Note: the PDK is modified. The flow below ran on IHP SG13G2 with a modified .lib file, in which the cells' delays, pin capacitances and power were randomly rescaled. The results are therefore not those of the original IHP SG13G2. The other PDK files (.lef, .gds, wire RC) are unchanged.

$ cat src/rtl/light_arbiter_ctrl.sv
// light_arbiter_ctrl: one lamp shared by N wall switches (multi-way staircase).
// Every raw switch level is synchronized and edge-detected. Each detected press
// is held in a pending bit until a round-robin arbiter grants it (one grant per
// cycle). Each grant is one event for the OFF/ON/WARN lamp state machine.
// Build option LIGHT_ARB_AUTO_OFF_EN: when defined, an auto-off timer with a
// WARN phase is present. When undefined, grants only toggle the lamp between
// OFF and ON, and warn is tied low.
module light_arbiter_ctrl #(
  parameter int N        = 4,
  parameter int TIMEOUT  = 1000,
  parameter int WARN_CYC = 100,
  parameter int CNT_W    = 16
) (
  input  logic         clk,
  input  logic         rst,
  input  logic [N-1:0] btn,
  output logic         light,
  output logic         warn,
  output logic [N-1:0] grant,
  output logic [2:0]   owner,
  output logic [N-1:0] pend
);

  typedef enum logic [1:0] {
    ST_OFF  = 2'd0,
    ST_ON   = 2'd1,
    ST_WARN = 2'd2
  } state_e;

  logic [N-1:0] s1_q, s2_q, s3_q;
  logic [N-1:0] edge_s;
  logic [N-1:0] pend_q, pend_d;
  logic [N-1:0] gnt_s, grant_q;
  logic [2:0]   ptr_q, ptr_d, owner_q;
  logic [2:0]   idx_hi_s, idx_lo_s, gnt_idx_s;
  logic         hit_hi_s, hit_lo_s, gnt_vld_s;
  state_e       state_q;
  logic         light_q;
`ifdef LIGHT_ARB_AUTO_OFF_EN
  logic             warn_q;
  logic [CNT_W-1:0] timer_q;
`endif

  // Reject parameter sets the timer and the owner field cannot represent.
  generate
    if ((N < 2) || (N > 8) || (TIMEOUT <= WARN_CYC) || (TIMEOUT >= (1 << CNT_W))) begin : g_bad_cfg
      $error("light_arbiter_ctrl: illegal parameter set");
    end
  endgenerate

  // Detect a press: s2 is high now and was low one sample earlier (held level gives one edge).
  assign edge_s = s2_q & ~s3_q;

  // Round-robin search: the first pending bit at or above ptr wins; otherwise wrap to the lowest set bit.
  always_comb begin
    hit_hi_s = 1'b0;
    hit_lo_s = 1'b0;
    idx_hi_s = 3'd0;
    idx_lo_s = 3'd0;
    for (int i = 0; i < N; i++) begin
      if (pend_q[i] && !hit_hi_s && (i >= int'(ptr_q))) begin
        hit_hi_s = 1'b1;
        idx_hi_s = 3'(i);
      end else begin
        hit_hi_s = hit_hi_s;
      end
      if (pend_q[i] && !hit_lo_s) begin
        hit_lo_s = 1'b1;
        idx_lo_s = 3'(i);
      end else begin
        hit_lo_s = hit_lo_s;
      end
    end
    gnt_vld_s = hit_lo_s;
    gnt_idx_s = hit_hi_s ? idx_hi_s : idx_lo_s;
  end

  // Grant vector, next pointer, and pending update. A new edge wins over the grant clear.
  always_comb begin
    gnt_s = {N{1'b0}};
    ptr_d = ptr_q;
    if (gnt_vld_s) begin
      gnt_s = {{(N-1){1'b0}}, 1'b1} << gnt_idx_s;
      if (gnt_idx_s == 3'(N-1)) begin
        ptr_d = 3'd0;
      end else begin
        ptr_d = gnt_idx_s + 3'd1;
      end
    end else begin
      ptr_d = ptr_q;
    end
    pend_d = (pend_q & ~gnt_s) | edge_s;
  end

  // Synchronizer chain, pending requests, arbitration pointer and registered grant/owner.
  always_ff @(posedge clk or negedge rst) begin
    if (!rst) begin
      s1_q    <= {N{1'b0}};
      s2_q    <= {N{1'b0}};
      s3_q    <= {N{1'b0}};
      pend_q  <= {N{1'b0}};
      grant_q <= {N{1'b0}};
      ptr_q   <= 3'd0;
      owner_q <= 3'd0;
    end else begin
      s1_q    <= btn;
      s2_q    <= s1_q;
      s3_q    <= s2_q;
      pend_q  <= pend_d;
      grant_q <= gnt_s;
      ptr_q   <= ptr_d;
      if (gnt_vld_s) begin
        owner_q <= gnt_idx_s;
      end
    end
  end

`ifdef LIGHT_ARB_AUTO_OFF_EN
  // Lamp FSM with auto-off: a grant toggles ON/OFF, but retriggers during WARN (including the expiry cycle).
  always_ff @(posedge clk or negedge rst) begin
    if (!rst) begin
      state_q <= ST_OFF;
      light_q <= 1'b0;
      warn_q  <= 1'b0;
      timer_q <= {CNT_W{1'b0}};
    end else begin
      case (state_q)
        ST_OFF: begin
          if (gnt_vld_s) begin
            state_q <= ST_ON;
            light_q <= 1'b1;
            timer_q <= CNT_W'(TIMEOUT - 1);
          end
        end
        ST_ON: begin
          if (gnt_vld_s) begin
            state_q <= ST_OFF;
            light_q <= 1'b0;
            timer_q <= {CNT_W{1'b0}};
          end else if (timer_q == CNT_W'(WARN_CYC)) begin
            state_q <= ST_WARN;
            warn_q  <= 1'b1;
            timer_q <= timer_q - {{(CNT_W-1){1'b0}}, 1'b1};
          end else begin
            timer_q <= timer_q - {{(CNT_W-1){1'b0}}, 1'b1};
          end
        end
        ST_WARN: begin
          if (gnt_vld_s) begin
            state_q <= ST_ON;
            warn_q  <= 1'b0;
            timer_q <= CNT_W'(TIMEOUT - 1);
          end else if (timer_q == {CNT_W{1'b0}}) begin
            state_q <= ST_OFF;
            light_q <= 1'b0;
            warn_q  <= 1'b0;
          end else begin
            timer_q <= timer_q - {{(CNT_W-1){1'b0}}, 1'b1};
          end
        end
        default: begin
          state_q <= ST_OFF;
          light_q <= 1'b0;
          warn_q  <= 1'b0;
          timer_q <= {CNT_W{1'b0}};
        end
      endcase
    end
  end

  assign warn = warn_q;
`else
  // Lamp FSM without a timer: each grant toggles between OFF and ON.
  always_ff @(posedge clk or negedge rst) begin
    if (!rst) begin
      state_q <= ST_OFF;
      light_q <= 1'b0;
    end else begin
      case (state_q)
        ST_OFF: begin
          if (gnt_vld_s) begin
            state_q <= ST_ON;
            light_q <= 1'b1;
          end
        end
        ST_ON: begin
          if (gnt_vld_s) begin
            state_q <= ST_OFF;
            light_q <= 1'b0;
          end
        end
        default: begin
          state_q <= ST_OFF;
          light_q <= 1'b0;
        end
      endcase
    end
  end

  assign warn = 1'b0;
`endif

  assign light = light_q;
  assign grant = grant_q;
  assign owner = owner_q;
  assign pend  = pend_q;

endmodule

$ cat config.mk
export PLATFORM = ihp-sg13g2
export DESIGN_NAME = light_arbiter_ctrl
export DESIGN_NICKNAME = d
export VERILOG_FILES = /design/src/rtl/light_arbiter_ctrl.sv
export SDC_FILE = /design/constraint.sdc
export NUM_CORES = 1
export LEC_CHECK = 0
export BUFFER_PORTS_ARGS = -buffer_cell sg13g2_buf_2
export CORE_AREA = 18 18 81 84
export DETAILED_ROUTE_END_ITERATION = 10
export DIE_AREA = 0 0 99 102
export LIB_FILES = /design/modified/sg13g2_stdcell_typ_1p20V_25C.lib
export PLACE_DENSITY = 0.67
export SLEW_MARGIN = 20
export SYNTH_ARGS = -nofsm -noshare
export SYNTH_HDL_FRONTEND = slang
export SYNTH_SLANG_ARGS = --single-unit
$ cat constraint.sdc
create_clock -name clk -period 1.15 [get_ports clk]
set_clock_uncertainty 0.15 [all_clocks]
set_input_delay 0 -clock clk [delete_from_list [all_inputs] [get_ports clk]]
set_output_delay 0 -clock clk [all_outputs]
set_load 0.03 [all_outputs]
$ cat ihp-sg13g2_excerpts/config.mk
# From ihp-sg13g2/config.mk (excerpt)
# The design's config.mk overrides what is set with ?=.
export DONT_USE_CELLS += \
sg13g2_lgcp_1 \
sg13g2_sighold \
sg13g2_slgcp_1 \
sg13g2_dfrbp_2
export MIN_ROUTING_LAYER    ?= Metal2
export MAX_ROUTING_LAYER    ?= Metal5
$ cat ihp-sg13g2_excerpts/tech.lef
# From ihp-sg13g2/lef/sg13g2_tech.lef (excerpt)
LAYER Metal2
  TYPE ROUTING ;
  DIRECTION VERTICAL ;
  PITCH 0.48 ;
  WIDTH 0.20 ;
END Metal2
LAYER Metal3
  TYPE ROUTING ;
  DIRECTION HORIZONTAL ;
  PITCH 0.42 ;
  WIDTH 0.20 ;
END Metal3
LAYER Metal4
  TYPE ROUTING ;
  DIRECTION VERTICAL ;
  PITCH 0.48 ;
  WIDTH 0.20 ;
END Metal4
LAYER Metal5
  TYPE ROUTING ;
  DIRECTION HORIZONTAL ;
  PITCH 0.42 ;
  WIDTH 0.20 ;
END Metal5
# From ihp-sg13g2/lef/sg13g2_stdcell.lef (excerpt)
SITE CoreSite
  CLASS CORE ;
  SIZE 0.48 BY 3.78 ;
END CoreSite
$ cat ihp-sg13g2_excerpts/setRC.tcl
# From ihp-sg13g2/setRC.tcl (excerpt)
# kohm/um and pF/um, for estimates until the routed wires are extracted.
set_layer_rc -layer Metal2 -resistance 2.53519E-03 -capacitance 1.69121E-04
set_layer_rc -layer Metal3 -resistance 1.54329E-03 -capacitance 1.82832E-04
set_layer_rc -layer Metal4 -resistance 6.31424E-04 -capacitance 1.66454E-04
set_layer_rc -layer Metal5 -resistance 6.84051E-04 -capacitance 8.57431E-05
set_wire_rc -signal -resistance 2.07259E-03 -capacitance 1.73072E-04
set_wire_rc -clock -resistance 2.48603E-03 -capacitance 1.44812E-04
$ cat ihp-sg13g2_excerpts/modified/cells.lib
/* modified .lib (not the original values) */
/* An excerpt, not the whole library; the values are the modified ones that the flow read. It holds,
   for a selection of cell families, the type with the most total area after synthesis of the first
   run. Some cells of the worst setup path after layout of the first run are included. Some of that
   path's arcs have their delay table, with only the index points near the path's slews and loads.
   Where several tables fit an arc's edges, the slowest sets its delay; tables that set no delay on
   this path are left out. The other tables are samples, cut to their first index points. Everything
   else is left out. */
/* /design/modified/sg13g2_stdcell_typ_1p20V_25C.lib (modified) */
library (sg13g2_stdcell_typ_1p20V_25C) {
  delay_model : table_lookup;
  capacitive_load_unit (1,pf);
  leakage_power_unit : "1pW";
  time_unit : "1ns";
  voltage_unit : "1V";
  input_threshold_pct_fall : 50;
  input_threshold_pct_rise : 50;
  nom_voltage : 1.2;
  output_threshold_pct_fall : 50;
  output_threshold_pct_rise : 50;
  slew_lower_threshold_pct_fall : 20;
  slew_lower_threshold_pct_rise : 20;
  slew_upper_threshold_pct_fall : 80;
  slew_upper_threshold_pct_rise : 80;
  power_lut_template (POWER_7x7ds1) {
    variable_1 : input_transition_time;
    variable_2 : total_output_net_capacitance;
  }
  lu_table_template (TIMING_DELAY_7x7ds1) {
    variable_1 : input_net_transition;
    variable_2 : total_output_net_capacitance;
  }
  power_lut_template (passive_POWER_7x1ds1) {
    variable_1 : input_transition_time;
  }
  cell (sg13g2_a21o_1) {
    area : 12.7008;
    pin (X) {
      direction : "output";
      function : "((A1*A2)+B1)";
      timing () {
        related_pin : "B1";
        timing_sense : positive_unate;
        timing_type : combinational;
        when : "(A1 * !A2)";
        cell_fall (TIMING_DELAY_7x7ds1) {
          index_1 ("0.0186, 0.0966, 0.174");
          index_2 ("0.001, 0.0234, 0.039");
          values ( \
            "0.100056, 0.171776, 0.211678", \
            "0.136031, 0.208164, 0.248419", \
            "0.162235, 0.236055, 0.276524" \
          );
        }
      }
    }
    pin (A1) {
      direction : "input";
      capacitance : 0.00220124;
    }
    pin (A2) {
      direction : "input";
      capacitance : 0.00227395;
    }
    pin (B1) {
      direction : "input";
      capacitance : 0.00213162;
    }
  }
  cell (sg13g2_a221oi_1) {
    area : 14.5152;
    cell_leakage_power : 93.135;
    pin (Y) {
      direction : "output";
      function : "!((A1*A2)+(B1*B2)+C1)";
      timing () {
        related_pin : "B1";
        timing_sense : negative_unate;
        timing_type : combinational;
        when : "(A1 * !A2 * B2 * !C1)";
        cell_rise (TIMING_DELAY_7x7ds1) {
          index_1 ("0.0186, 0.0966");
          index_2 ("0.001, 0.0234");
          values ( \
            "0.105934, 0.328818", \
            "0.135537, 0.361805" \
          );
        }
      }
      timing () {
        related_pin : "C1";
        timing_sense : negative_unate;
        timing_type : combinational;
        when : "(A1 * !A2 * !B1 * !B2)";
        cell_fall (TIMING_DELAY_7x7ds1) {
          index_1 ("0.174, 0.3294");
          index_2 ("0.001, 0.0234");
          values ( \
            "0.0708742, 0.175684", \
            "0.0906069, 0.234439" \
          );
        }
      }
    }
    pin (A1) {
      direction : "input";
      capacitance : 0.00240291;
    }
    pin (A2) {
      direction : "input";
      capacitance : 0.002432;
    }
    pin (B1) {
      direction : "input";
      capacitance : 0.00236887;
    }
    pin (B2) {
      direction : "input";
      capacitance : 0.00244668;
    }
    pin (C1) {
      direction : "input";
      capacitance : 0.00231328;
    }
  }
  cell (sg13g2_and2_1) {
    area : 9.072;
    cell_leakage_power : 133.482;
    pin (X) {
      direction : "output";
      function : "(A*B)";
      timing () {
        related_pin : "A";
        timing_sense : positive_unate;
        timing_type : combinational;
        cell_rise (TIMING_DELAY_7x7ds1) {
          index_1 ("0.0186, 0.0966");
          index_2 ("0.001, 0.0234, 0.039");
          values ( \
            "0.0662975, 0.135082, 0.178785", \
            "0.0984872, 0.168245, 0.211872" \
          );
        }
      }
    }
    pin (A) {
      direction : "input";
      capacitance : 0.00261884;
    }
    pin (B) {
      direction : "input";
      capacitance : 0.0026122;
    }
  }
  cell (sg13g2_buf_1) {
    area : 7.2576;
    cell_leakage_power : 87.1504;
    pin (X) {
      direction : "output";
      function : "A";
      timing () {
        related_pin : "A";
        timing_sense : positive_unate;
        timing_type : combinational;
        cell_rise (TIMING_DELAY_7x7ds1) {
          index_1 ("0.0186, 0.0966");
          index_2 ("0.001, 0.0234, 0.039");
          values ( \
            "0.0661022, 0.153369, 0.211325", \
            "0.110356, 0.198473, 0.256524" \
          );
        }
      }
    }
    pin (A) {
      direction : "input";
      capacitance : 0.00203705;
    }
  }
  cell (sg13g2_dfrbpq_1) {
    area : 48.9888;
    cell_leakage_power : 433.939;
    pin (Q) {
      direction : "output";
      function : "IQ";
      timing () {
        related_pin : "CLK";
        timing_sense : non_unate;
        timing_type : rising_edge;
        cell_fall (TIMING_DELAY_7x7ds1) {
          index_1 ("0.0966, 0.174, 0.3294");
          index_2 ("0.0234, 0.039, 0.0648");
          values ( \
            "0.195014, 0.222466, 0.267574", \
            "0.214965, 0.242387, 0.28748", \
            "0.24384, 0.271297, 0.31637" \
          );
        }
      }
    }
    pin (CLK) {
      direction : "input";
      capacitance : 0.00312974;
      internal_power () {
        rise_power (passive_POWER_7x1ds1) {
          index_1 ("0.0186, 0.0966");
          values ( \
            "0.0183377, 0.0176964" \
          );
        }
      }
    }
    pin (D) {
      direction : "input";
      capacitance : 0.00160417;
    }
    pin (RESET_B) {
      direction : "input";
      capacitance : 0.00574793;
    }
    ff (IQ,IQN) {
      clear : "RESET_B'";
      clocked_on : "CLK";
      next_state : "D";
    }
  }
  cell (sg13g2_inv_1) {
    area : 5.4432;
    cell_leakage_power : 50.4026;
    pin (Y) {
      direction : "output";
      function : "!(A)";
      timing () {
        related_pin : "A";
        timing_sense : negative_unate;
        timing_type : combinational;
        cell_rise (TIMING_DELAY_7x7ds1) {
          index_1 ("0.0186, 0.0966, 0.174");
          index_2 ("0.001, 0.0234");
          values ( \
            "0.0250889, 0.103574", \
            "0.0485967, 0.155402", \
            "0.0603403, 0.196457" \
          );
        }
      }
    }
    pin (A) {
      direction : "input";
      capacitance : 0.00326889;
    }
  }
  cell (sg13g2_nand2b_1) {
    area : 9.072;
    cell_leakage_power : 69.4537;
    pin (Y) {
      direction : "output";
      function : "!(!A_N*B)";
      timing () {
        related_pin : "A_N";
        timing_sense : positive_unate;
        timing_type : combinational;
        cell_rise (TIMING_DELAY_7x7ds1) {
          index_1 ("0.0186, 0.0966");
          index_2 ("0.001, 0.0234, 0.039");
          values ( \
            "0.0474018, 0.106982, 0.146586", \
            "0.0777514, 0.137851, 0.177626" \
          );
        }
      }
      internal_power () {
        related_pin : "B";
        rise_power (POWER_7x7ds1) {
          index_1 ("0.0186, 0.0966, 0.174");
          index_2 ("0.001, 0.0234");
          values ( \
            "0.00226116, 0.00243062", \
            "0.00210104, 0.00228464", \
            "0.00224535, 0.00221786" \
          );
        }
      }
    }
    pin (A_N) {
      direction : "input";
      capacitance : 0.00217491;
    }
    pin (B) {
      direction : "input";
      capacitance : 0.00293461;
    }
  }
  cell (sg13g2_nor2_1) {
    area : 7.2576;
    cell_leakage_power : 74.6312;
    pin (Y) {
      direction : "output";
      function : "!(A+B)";
      timing () {
        related_pin : "A";
        timing_sense : negative_unate;
        timing_type : combinational;
        cell_rise (TIMING_DELAY_7x7ds1) {
          index_1 ("0.0186, 0.0966, 0.174");
          index_2 ("0.001, 0.0234, 0.039");
          values ( \
            "0.0574686, 0.236896, 0.359894", \
            "0.0898865, 0.279535, 0.402946", \
            "0.107501, 0.316739, 0.441724" \
          );
        }
      }
    }
    pin (A) {
      direction : "input";
      capacitance : 0.00337515;
    }
    pin (B) {
      direction : "input";
      capacitance : 0.00324016;
    }
  }
  cell (sg13g2_o21ai_1) {
    area : 9.072;
    cell_leakage_power : 92.4472;
    pin (Y) {
      direction : "output";
      function : "!((A1+A2)*B1)";
      timing () {
        related_pin : "A1";
        timing_sense : negative_unate;
        timing_type : combinational;
        cell_rise (TIMING_DELAY_7x7ds1) {
          index_1 ("0.0186, 0.0966, 0.174");
          index_2 ("0.001, 0.0234, 0.039");
          values ( \
            "0.0534732, 0.178902, 0.264787", \
            "0.0762786, 0.204826, 0.290938", \
            "0.0911072, 0.227012, 0.313439" \
          );
        }
      }
      internal_power () {
        related_pin : "B1";
        rise_power (POWER_7x7ds1) {
          index_1 ("0.0186, 0.0966, 0.174");
          index_2 ("0.001, 0.0234");
          values ( \
            "0.00289992, 0.00377931", \
            "0.0026373, 0.00337515", \
            "0.0028912, 0.00312745" \
          );
        }
      }
    }
    pin (A1) {
      direction : "input";
      capacitance : 0.00306811;
    }
    pin (A2) {
      direction : "input";
      capacitance : 0.00303995;
    }
    pin (B1) {
      direction : "input";
      capacitance : 0.00292076;
    }
  }
  cell (sg13g2_or2_1) {
    area : 9.072;
    pin (X) {
      direction : "output";
      function : "(A+B)";
      timing () {
        related_pin : "A";
        timing_sense : positive_unate;
        timing_type : combinational;
        cell_fall (TIMING_DELAY_7x7ds1) {
          index_1 ("0.0186, 0.0966");
          index_2 ("0.001, 0.0234");
          values ( \
            "0.0973647, 0.165245", \
            "0.128192, 0.196936" \
          );
        }
      }
    }
    pin (A) {
      direction : "input";
      capacitance : 0.00204906;
    }
    pin (B) {
      direction : "input";
      capacitance : 0.00190661;
    }
  }
  cell (sg13g2_or2_2) {
    area : 10.8864;
    cell_leakage_power : 141.22;
    pin (X) {
      direction : "output";
      function : "(A+B)";
    }
    pin (A) {
      direction : "input";
      capacitance : 0.00203855;
    }
    pin (B) {
      direction : "input";
      capacitance : 0.00189541;
    }
  }
  cell (sg13g2_tielo) {
    area : 7.2576;
    cell_leakage_power : 50.9062;
    pin (L_LO) {
      direction : "output";
      function : "0";
    }
  }
  cell (sg13g2_xnor2_1) {
    area : 14.5152;
    cell_leakage_power : 138.285;
    pin (Y) {
      direction : "output";
      function : "!(A^B)";
      timing () {
        related_pin : "A";
        timing_sense : non_unate;
        timing_type : combinational;
        cell_rise (TIMING_DELAY_7x7ds1) {
          index_1 ("0.0186, 0.0966");
          index_2 ("0.001, 0.0234");
          values ( \
            "0.0565719, 0.193872", \
            "0.0852153, 0.227326" \
          );
        }
      }
    }
    pin (A) {
      direction : "input";
      capacitance : 0.00483474;
    }
    pin (B) {
      direction : "input";
      capacitance : 0.00437595;
    }
  }
}
Results with the modified .lib:
Cells and area after synthesis of the first run, for the excerpt's cell types:

Instances and area
* dfrbpq_1: number 25, total area 1224.7 sq um
* nand2b_1: number 8, total area 72.6 sq um
* o21ai_1: number 7, total area 63.5 sq um
* inv_1: number 9, total area 49.0 sq um
* a221oi_1: number 3, total area 43.5 sq um
* a21o_1: number 3, total area 38.1 sq um
* nor2_1: number 5, total area 36.3 sq um
* and2_1: number 2, total area 18.1 sq um
* buf_1: number 2, total area 14.5 sq um
* xnor2_1: number 1, total area 14.5 sq um
* or2_2: number 1, total area 10.9 sq um
* or2_1: number 1, total area 9.1 sq um
* tielo: number 1, total area 7.3 sq um
* types not in the excerpt (4): number 9, total area 83.4 sq um
* total: number 77, total area 1685.5 sq um

Cell delays on the worst setup path of the routed design of the first run:

Loads are pin plus wire capacitance. Wire resistance can move a delay away from a plain table lookup.

* path kind: register to register
* clock arrival at the launching flip-flop: 0.2709 ns

Arcs
* dfrbpq_1: timing arc CLK to Q, edges rise to fall, input wire delay 0.0000 ns, input slew 0.0993 ns, fanout 8, output load 0.0306 pF, arc delay 0.2084 ns
* or2_1: timing arc A to X, edges fall to fall, input wire delay 0.0002 ns, input slew 0.0786 ns, fanout 2, output load 0.0080 pF, arc delay 0.1424 ns
* a221oi_1: timing arc B1 to Y, edges fall to rise, input wire delay 0.0000 ns, input slew 0.0436 ns, fanout 3, output load 0.0119 pF, arc delay 0.2248 ns
* a221oi_1: timing arc C1 to Y, edges rise to fall, input wire delay 0.0002 ns, input slew 0.2332 ns, fanout 2, output load 0.0067 pF, arc delay 0.1088 ns
* a21o_1: timing arc B1 to X, edges fall to fall, input wire delay 0.0000 ns, input slew 0.1192 ns, fanout 1, output load 0.0030 pF, arc delay 0.1503 ns

* arrival time: 1.1059 ns
* required time: 1.1955 ns
* slack: 0.0896 ns

Results with the modified .lib:
==> results.cfg, run 1 <==
[run_status]
outcome = finished, final reports clean

[setup_path]
critPathTopFamily = compound AO/OA/AOI/OAI gates
timing.rr.start = pend[0]$_DFF_PN0_
critical_path.startpoint = pend[0]$_DFF_PN0_
cp-endpoint = ptr_q[0]$_DFFE_PN0P_
ff2ff_setup_slack_ns = 0.09
startpoint_type = flop
path_max_fanout = 8
crit_slowest_cell = a221oi_1
r2r_end = ptr_q[0]$_DFFE_PN0P_
crit_top_cell = a221oi_1
cp.required_ns = 1.20
critical-path-max-stage-delay_ns = 0.22
reg2reg_depth = 4
critPathKind = flop to flop
end_kind = flop
cp_cell_sequence = or2_1 -> a221oi_1 -> a221oi_1 -> a21o_1
timing.critical_path.buf_inv = 0
cp.depth = 4
crit_arrival_ns = 1.11

[floorplanning]
fp.dieH_um = 102
io_pins = 19
rows = 17
n_tap_cell = 0
core_area_um2 = 4010
fp.dieW_um = 99
initial_core_util_pct = 42.0
dieArea_um2 = 10100

[cts]
numCtsBuffers = 5
clk_latency_ns = 0.27
cts_setup_buffers = 0
cts_sinks = 25
htreeDepth = 2
root_buffer = buf_2
clock_path_buffers = 2
cts_tree = done
clkTransAtPathRegs_ns = 0.10

[sta]
period_share_pct = 92.2
relSlewSlack_pct = 90.7
fin_tns_setup_ns = 0
tightestPinTransition_ns = 0.233
whs_ns = 0.0158
hold_viol = 0
fanout_violations = 0
setup_violations = 0
fin_crit_ns = 1.06
fmax_mhz = 943
drv_slew = 0
rsz0062_at_grt = no

[power_and_ir_drop]
p_sw_share_pct = 19.7
comb_power_share_pct = 25.6
p_clk_share_pct = 8.6
p_leak_uw = 0.116
p_per_area_nw_per_um2 = 1910
p_sw_uw = 762
p_seq_share_pct = 65.8
vdd_drop_max_mv = 7.21
power.internal_uw = 3110

[final_layout]
final_core_util_pct = 50.6
synthToLayoutAreaGrowth_pct = 20.3
regArea_um2 = 1220
n_fill_cell = 225
antennaDiodeCount = 0
nets = 118
drive_gt1_share_pct = 21.2
multi_input_area_um2 = 390

[logic_synthesis]
yosysUniqueCellTypes = 17
ys_top_cells_by_area = dfrbpq_1, nand2b_1, o21ai_1
synth_top_area_share_pct = 72.7
yosys_warnings = 1
synth_largest_area_cell = dfrbpq_1
synth_ff_type = dfrbpq_1
syn_inst = 77
avgSynthCellArea_um2 = 21.9
ys_ff_latch = 25
ys_seq_area_share_pct = 72.7
netlist_area_um2 = 1690

[hold_path]
hold_path_class = flop to flop

[routing]
num_vias = 658
drc_errors = 0
avgViaCountPerCell = 5.82
drtIter0Drc = 83
ant_nets = 0
drtPass1Iterations = 4
routedWlPerCell_um = 22.4
wl_um = 2530

[global_routing]
track_usage_pct = 3.95
grt_pass1_wl_um = 4180
grt_max_degree = 9
grt_pass1_vias = 654
grt_remaining_overflow = 0
antenna_found_initial = 0

[job]
max_cap_viol_count = 0

[placed_design]
io_buffers = 16
dp_hpwl_um = 1950
place.gp.congestion = 0.475
worst min-delay path by stage:
stage,startpoint,endpoint,slack [ns],depth (start not counted)
after detailed placement,btn[1],s1_q[1]$_DFF_PN0_,-0.05,1
after floorplan,btn[0],s1_q[0]$_DFF_PN0_,-0.12,0
after global routing,s1_q[1]$_DFF_PN0_,s2_q[1]$_DFF_PN0_,0.02,0
final,s1_q[3]$_DFF_PN0_,s2_q[3]$_DFF_PN0_,0.02,0
after global placement,btn[2],s1_q[2]$_DFF_PN0_,-0.05,1
after CTS,s1_q[3]$_DFF_PN0_,s2_q[3]$_DFF_PN0_,0.02,0
cell usage in the layout, fill, tap and decap left out, types with 3 or more instances in the layout:
cell           netlist  layout
inv_1                9      12
o21ai_1              7       7
nor2_1               5       5
buf_2                0      23
a221oi_1             3       3
a21oi_1              4       4
dfrbpq_1            25      25
buf_1                2       6
nand2b_1             8       8
a21o_1               3       3
dlygate4sd3_1        0       5
power groups by stage:
stage	Combinational, uW	Sequential, uW	Clock, uW
finish	991	2550	334
global route	1080	2570	381
CTS	1000	2550	348
detailed placement	975	2600	0
global placement	965	2590	0
floorplan	479	2750	0
synth_stat cells, drive strengths merged (2+ instances only):
cell type  count
inv            9
and2           2
a21oi          4
a21o           3
buf            2
a22oi          2
nand2b         8
o21ai          7
dfrbpq        25
or2            2
nor2           5
nor2b          2
a221oi         3
layer usage:
metal   track usage [%]  up-vias  routed length [um]
Metal1                -      339                   -
Metal2             10.6      280                1250
Metal3             5.69       39                1060
Metal4                0        0                 218
Metal5                0        -                   0
area by class of cell:
class | count | share of cell area [%]
Clock buffer | 5 | 2.24
Inverter | 9 | 2.42
Sequential cell | 25 | 60.4
Multi-Input combinational cell | 40 | 19.2
Clock inverter | 3 | 0.805
Tie cell | 2 | 0.716
Timing Repair Buffer | 29 | 14.2
sequential cells by signal (all words and copies together) (netlist names):
name	cells
grant	4
owner	2
pend	4
ptr_q	2
s1_q	4
s2_q	4
s3_q	4
state_q	1
kinds of logic after synthesis:
| family | count (synthesis) | share of synthesized area (%) |
|---|---|---|
| compound gates | 19 | 12.1 |
| xor+xnor | 1 | 0.861 |
| buf+inv | 11 | 3.77 |
| flops | 25 | 72.7 |
| other cells | 1 | 0.431 |
| simple gates | 20 | 10.2 |
per-stage QoR:
| step | setup WS [ns] | area [um^2] | power, uW | instances |
|---|---|---|---|---|
| floorplan | 0.0728 | 1690 | 3230 | 78 |
| global route | 0.00806 | 2030 | 4030 | 113 |
| global placement | 0.155 | 1890 | 3550 | 100 |
| detailed placement | 0.0958 | 1890 | 3580 | 100 |
| CTS | 0.0655 | 2030 | 3900 | 113 |
| finish | 0.0896 | 2030 | 3880 | 113 |
repair_timing:
| item | 4_1_cts | 5_1_grt |
|---|---|---|
| setup endpoints to repair | 0 | 1 |
| hold buffers | 5 | 0 |
| hold endpoints to repair | 10 | 0 |
| resized for setup | 0 | 0 |
Power figures use the tool's default switching activity.
==> inputs of run 2 (changes only) <==
--- a/config.mk
+++ b/config.mk
@@ -10,7 +10,7 @@
 export DETAILED_ROUTE_END_ITERATION = 10
 export DIE_AREA = 0 0 99 102
 export LIB_FILES = /design/modified/sg13g2_stdcell_typ_1p20V_25C.lib
-export PLACE_DENSITY = 0.67
+export PLACE_DENSITY = 0.7
 export SLEW_MARGIN = 20
 export SYNTH_ARGS = -nofsm -noshare
 export SYNTH_HDL_FRONTEND = slang
==> constraint.sdc (replaced) <==
create_clock -name clk -period 0.9 [get_ports clk]
set_clock_uncertainty 0.15 [all_clocks]
set_input_delay 0 -clock clk [delete_from_list [all_inputs] [get_ports clk]]
set_output_delay 0 -clock clk [all_outputs]
set_load 0.03 [all_outputs]
Results with the modified .lib:
==> run 2 against run 1 <==
Effect of this change:
- the run now ends with negative setup slack unresolved
- utilization grew 7.8 points
- cell count grew 12%
- design area grew 15%
- sequential share of layout area shrank 7.6 points
- clock power grew 32%
- largest cell class unchanged
- largest power group unchanged
==> results.cfg, run 2 (same netlist as run 1, synthesis figures left out) <==
[run_status]
outcome = finished with violations
violations = negative setup slack

[cts]
clk_latency_ns = 0.29
clock_path_buffers = 2
htreeDepth = 2
root_buffer = buf_2
cts_sinks = 25
numCtsBuffers = 5
cts_tree = done
clkTransAtPathRegs_ns = 0.10

[global_routing]
grt_busiest_layer = Metal2
use_metal4_pct = 0
grt_pass1_vias = 749
grt_use_metal2_pct = 11.7
track_usage_pct = 4.53
grt_use_metal3_pct = 6.87
grt_max_degree = 9
grt_remaining_overflow = 0
grt_pass1_wl_um = 4840
antenna_found_initial = 0

[power_and_ir_drop]
power.internal_uw = 4660
p_sw_uw = 1140
p_leak_uw = 0.105
p_clk_share_pct = 7.6
p_seq_share_pct = 56.6
p_sw_share_pct = 19.7
vdd_drop_max_mv = 12.8
p_per_area_nw_per_um2 = 2480
comb_power_share_pct = 35.8

[routing]
wl_um = 3030
routedWlPerCell_um = 23.9
drc_errors = 0
ant_nets = 0
dr_wl_metal4_um = 26
avgViaCountPerCell = 5.54
metal2_length_um = 1740
num_vias = 703
wl_metal3_um = 1260
drtPass1Iterations = 4
drtIter0Drc = 46

[final_layout]
mostFrequentLayoutCells = buf_2, dfrbpq_1, inv_1
stdcell_count = 127
nets = 132
antennaDiodeCount = 0
layout_commonest_cell = buf_2
postLayoutCellArea_um2 = 2340
drive_gt1_share_pct = 37.0
synthToLayoutAreaGrowth_pct = 38.9

[floorplanning]
core_area_um2 = 4010
initial_core_util_pct = 42.0
dieArea_um2 = 10100
fp.dieH_um = 102
rows = 17
fp.dieW_um = 99
n_tap_cell = 0
io_pins = 19

[setup_path]
critPathKind = flop to flop
crit_arrival_ns = 1.15
startpoint_type = flop
end_kind = flop
cp.required_ns = 0.97
path_max_fanout = 6

[sta]
relSlewSlack_pct = 90.1
rsz0062_at_grt = yes
tightestPinTransition_ns = 0.249
hold_viol = 0
period_share_pct = 120
setup_violations = 14
whs_ns = 0.00883
fmax_mhz = 925
fin_tns_setup_ns = -1.11
worst_slack_ns = -0.181
drv_slew = 0
fin_crit_ns = 1.08
fanout_violations = 0

[placed_design]
dp.cells = 112
io_buffers = 16
place.gp.congestion = 0.484
dp_hpwl_um = 2040
dpl-instance-area_um2 = 2050

[hold_path]
hold_path_class = flop to flop

[job]
max_cap_viol_count = 0
run 2: worst max-delay path, stage by stage (launching register included):
cell      delay, ns
dfrbpq_2       0.20
or2_1          0.14
a221oi_1       0.25
a221oi_1       0.12
a21o_1         0.16
run 2: power groups by stage:
stage	combinational [uW]	clock [uW]	sequential [uW]
floorplan	617	0	3540
CTS	1830	451	3260
detailed placement	1570	0	3320
finish	2080	441	3280
global placement	1540	0	3310
global route	2220	499	3300
run 2: layout make-up:
| class | instances | area (um^2) |
|---|---|---|
| Multi-Input combinational cell | 40 | 419 |
| Inverter | 9 | 50.8 |
| Clock buffer | 5 | 45.4 |
| Fill cell | 211 | 1670 |
| Sequential cell | 25 | 1240 |
| Clock inverter | 3 | 16.3 |
| Tie cell | 2 | 14.5 |
| Timing Repair Buffer | 43 | 559 |
run 2: per-stage QoR:
step,worst slack (ns),total power (uW),utilization [%]
6_report,-0.181,5800,58.4
5_1_grt,-0.230,6020,58.4
4_1_cts,-0.139,5550,56.6
3_5_place_dp,-0.121,4890,51.1
3_3_place_gp,-0.0603,4850,51.1
2_1_floorplan,-0.101,4160,-
run 2: per-layer routing:
layer / vias to the layer above / share of wire, %
Metal1: 370 / -
Metal2: 320 / 57
Metal3: 11 / 41
Metal4: 2 / 0.86
Metal5: - / 0.33
run 2: final timing paths:
path	from	to	slack [ns]	depth (start not counted)
worst min register to register	s1_q[2]$_DFF_PN0_	s2_q[2]$_DFF_PN0_	0.009	0
min in group asynchronous	rst	s2_q[2]$_DFF_PN0_	0.36	2
worst max register to register	pend[0]$_DFF_PN0_	ptr_q[0]$_DFFE_PN0P_	-0.18	4
worst max-delay path	pend[0]$_DFF_PN0_	ptr_q[0]$_DFFE_PN0P_	-0.18	4
worst min-delay path	s1_q[2]$_DFF_PN0_	s2_q[2]$_DFF_PN0_	0.009	0
max in group asynchronous	rst	s2_q[0]$_DFF_PN0_	0.05	3
run 2: repair_timing:
item	4_1_cts	5_1_grt
hold endpoints to repair	9	0
gates resized for setup	12	12
setup buffers	2	0
endpoints found under the setup margin	16	16
pin swaps	0	9
hold buffers	5	0
==> inputs of run 3 (changes only) <==
--- a/config.mk
+++ b/config.mk
@@ -9,8 +9,9 @@
 export CORE_AREA = 18 18 81 84
 export DETAILED_ROUTE_END_ITERATION = 10
 export DIE_AREA = 0 0 99 102
+export GPL_TIMING_DRIVEN = 0
 export LIB_FILES = /design/modified/sg13g2_stdcell_typ_1p20V_25C.lib
-export PLACE_DENSITY = 0.7
+export PLACE_DENSITY_LB_ADDON = 0.08
 export SLEW_MARGIN = 20
 export SYNTH_ARGS = -nofsm -noshare
 export SYNTH_HDL_FRONTEND = slang
==> constraint.sdc (replaced) <==
create_clock -name clk -period 1.18 [get_ports clk]
set_clock_uncertainty 0.15 [all_clocks]
set_input_delay 0 -clock clk [delete_from_list [all_inputs] [get_ports clk]]
set_output_delay 0 -clock clk [all_outputs]
set_load 0.03 [all_outputs]
Results with the modified .lib:
==> run 3 against run 2 <==
Effect of this change:
- the run still ends with negative setup slack unresolved
- sequential cell count is the same
- setup slack gained 0.17 ns
- global-route usage shrank 0.57 points
- die area is the same
- combinational power shrank 49%
- utilization shrank 6.1 points
- clock power shrank 24%
- largest power group unchanged
==> results.cfg, run 3 (same netlist as run 1, synthesis figures left out) <==
[routing]
routedWlPerCell_um = 21.6
top_layer_used = Metal4
dr_wl_metal4_um = 36
avgViaCountPerCell = 5.32
drtPass1Iterations = 4
wl_um = 2600
num_vias = 638
drc_errors = 0
metal2_length_um = 1420
wl_metal3_um = 1140
ant_nets = 0
drtIter0Drc = 57

[job]
max_cap_viol_count = 0

[run_status]
outcome = finished with violations
violations = negative setup slack

[setup_path]
end_kind = flop
crit_slowest_cell = a221oi_1
critical_path.startpoint = pend[2]$_DFF_PN0_
startpoint_type = flop
timing.rr.start = pend[2]$_DFF_PN0_
path_max_fanout = 5
critPathTopFamily = compound AO/OA/AOI/OAI gates
timing.critical_path.buf_inv = 1
critical-path-max-stage-delay_ns = 0.28
cp.required_ns = 1.24
crit_arrival_ns = 1.25
critPathKind = flop to flop
cp_cell_sequence = buf_8 -> a21o_1 -> a221oi_1 -> a221oi_1 -> a21o_1

[placed_design]
place.gp.congestion = 0.468
io_buffers = 16
dp.cells = 99
dp_hpwl_um = 1790

[floorplanning]
rows = 17
fp.dieH_um = 102
n_tap_cell = 0
fp.dieW_um = 99
dieArea_um2 = 10100
initial_core_util_pct = 42.0
io_pins = 19
core_area_um2 = 4010

[sta]
whs_ns = 0.0162
fmax_mhz = 839
relSlewSlack_pct = 86.7
setup_violations = 1
drv_slew = 0
rsz0062_at_grt = yes
worst_slack_ns = -0.0116
hold_viol = 0
fin_crit_ns = 1.19
fanout_violations = 0
tightestPinTransition_ns = 0.334
period_share_pct = 101

[hold_path]
hp-start = s1_q[3]$_DFF_PN0_
hold_path_class = flop to flop

[final_layout]
mostFrequentLayoutCells = dfrbpq_1, buf_2, buf_1
multi_input_area_um2 = 394
regArea_um2 = 1230
drive_gt1_share_pct = 20.8
n_fill_cell = 221
stdcell_count = 120
layout_commonest_cell = dfrbpq_1
final_core_util_pct = 52.3
nets = 125
synthToLayoutAreaGrowth_pct = 24.4
antennaDiodeCount = 0

[global_routing]
grt_remaining_overflow = 0
grt_pass1_wl_um = 4100
grt_pass1_vias = 649
grt_max_degree = 9
antenna_found_initial = 0
track_usage_pct = 3.95

[cts]
clk_latency_ns = 0.29
htreeDepth = 2
cts_sinks = 25
numCtsBuffers = 5
clock_path_buffers = 2
clkTransAtPathRegs_ns = 0.10
cts_tree = done
root_buffer = buf_2

[power_and_ir_drop]
vdd_drop_max_mv = 9.70
p_per_area_nw_per_um2 = 1860
p_leak_uw = 0.114
[run 3: metal layers]
layer / vias up / global-route usage (%)
Metal5: - / 0
Metal4: 0 / 0
Metal3: 10 / 5.91
Metal2: 271 / 10.3
Metal1: 357 / -
[run 3: area by class of cell]
class                      count  area share, %
sequential                    25           58.5
multi-input combinational     40           18.8
timing repair buffer          34           16.1
clock inverter                 3          0.779
inverter                       9           2.34
tie                            2          0.692
buffer                         2          0.692
clock buffer                   5           2.16
[run 3: path summary, 6_finish.rpt]
| check | end | slack (ns) | cells after the start |
|---|---|---|---|
| max in group asynchronous | s1_q[3]$_DFF_PN0_ | 0.29 | 4 |
| worst min register to register | s2_q[3]$_DFF_PN0_ | 0.02 | 0 |
| worst max register to register | ptr_q[0]$_DFFE_PN0P_ | -0.01 | 5 |
| worst min-delay path | s2_q[3]$_DFF_PN0_ | 0.02 | 0 |
| worst max-delay path | ptr_q[0]$_DFFE_PN0P_ | -0.01 | 5 |
| min in group asynchronous | s3_q[3]$_DFF_PN0_ | 0.18 | 3 |
[run 3: what timing repair did]
action                     in CTS  in global routing
hold endpoints to repair        6                  0
setup buffers                   3                  6
gates resized for setup         4                  1
pin swaps                       1                  1
hold buffers                    5                  0
setup endpoints to repair       5                  5
[run 3: report_power, final]
part,switching [uW],internal (uW),total (uW)
Combinational,468,607,1070
Sequential,109,2380,2490
Clock,186,149,335
[run 3: metrics by stage]
step                      instance area, um^2  TNS (ns)  power (uW)  setup WS, ns
after global routing                     2100    -0.302        4060        -0.109
after CTS                                2050         0        3840       0.00215
after global placement                   1840         0        3440       0.00947
after floorplan                          1690         0        3140         0.103
final                                    2100   -0.0116        3900       -0.0116
after detailed placement                 1870     -1.41        3460        -0.133
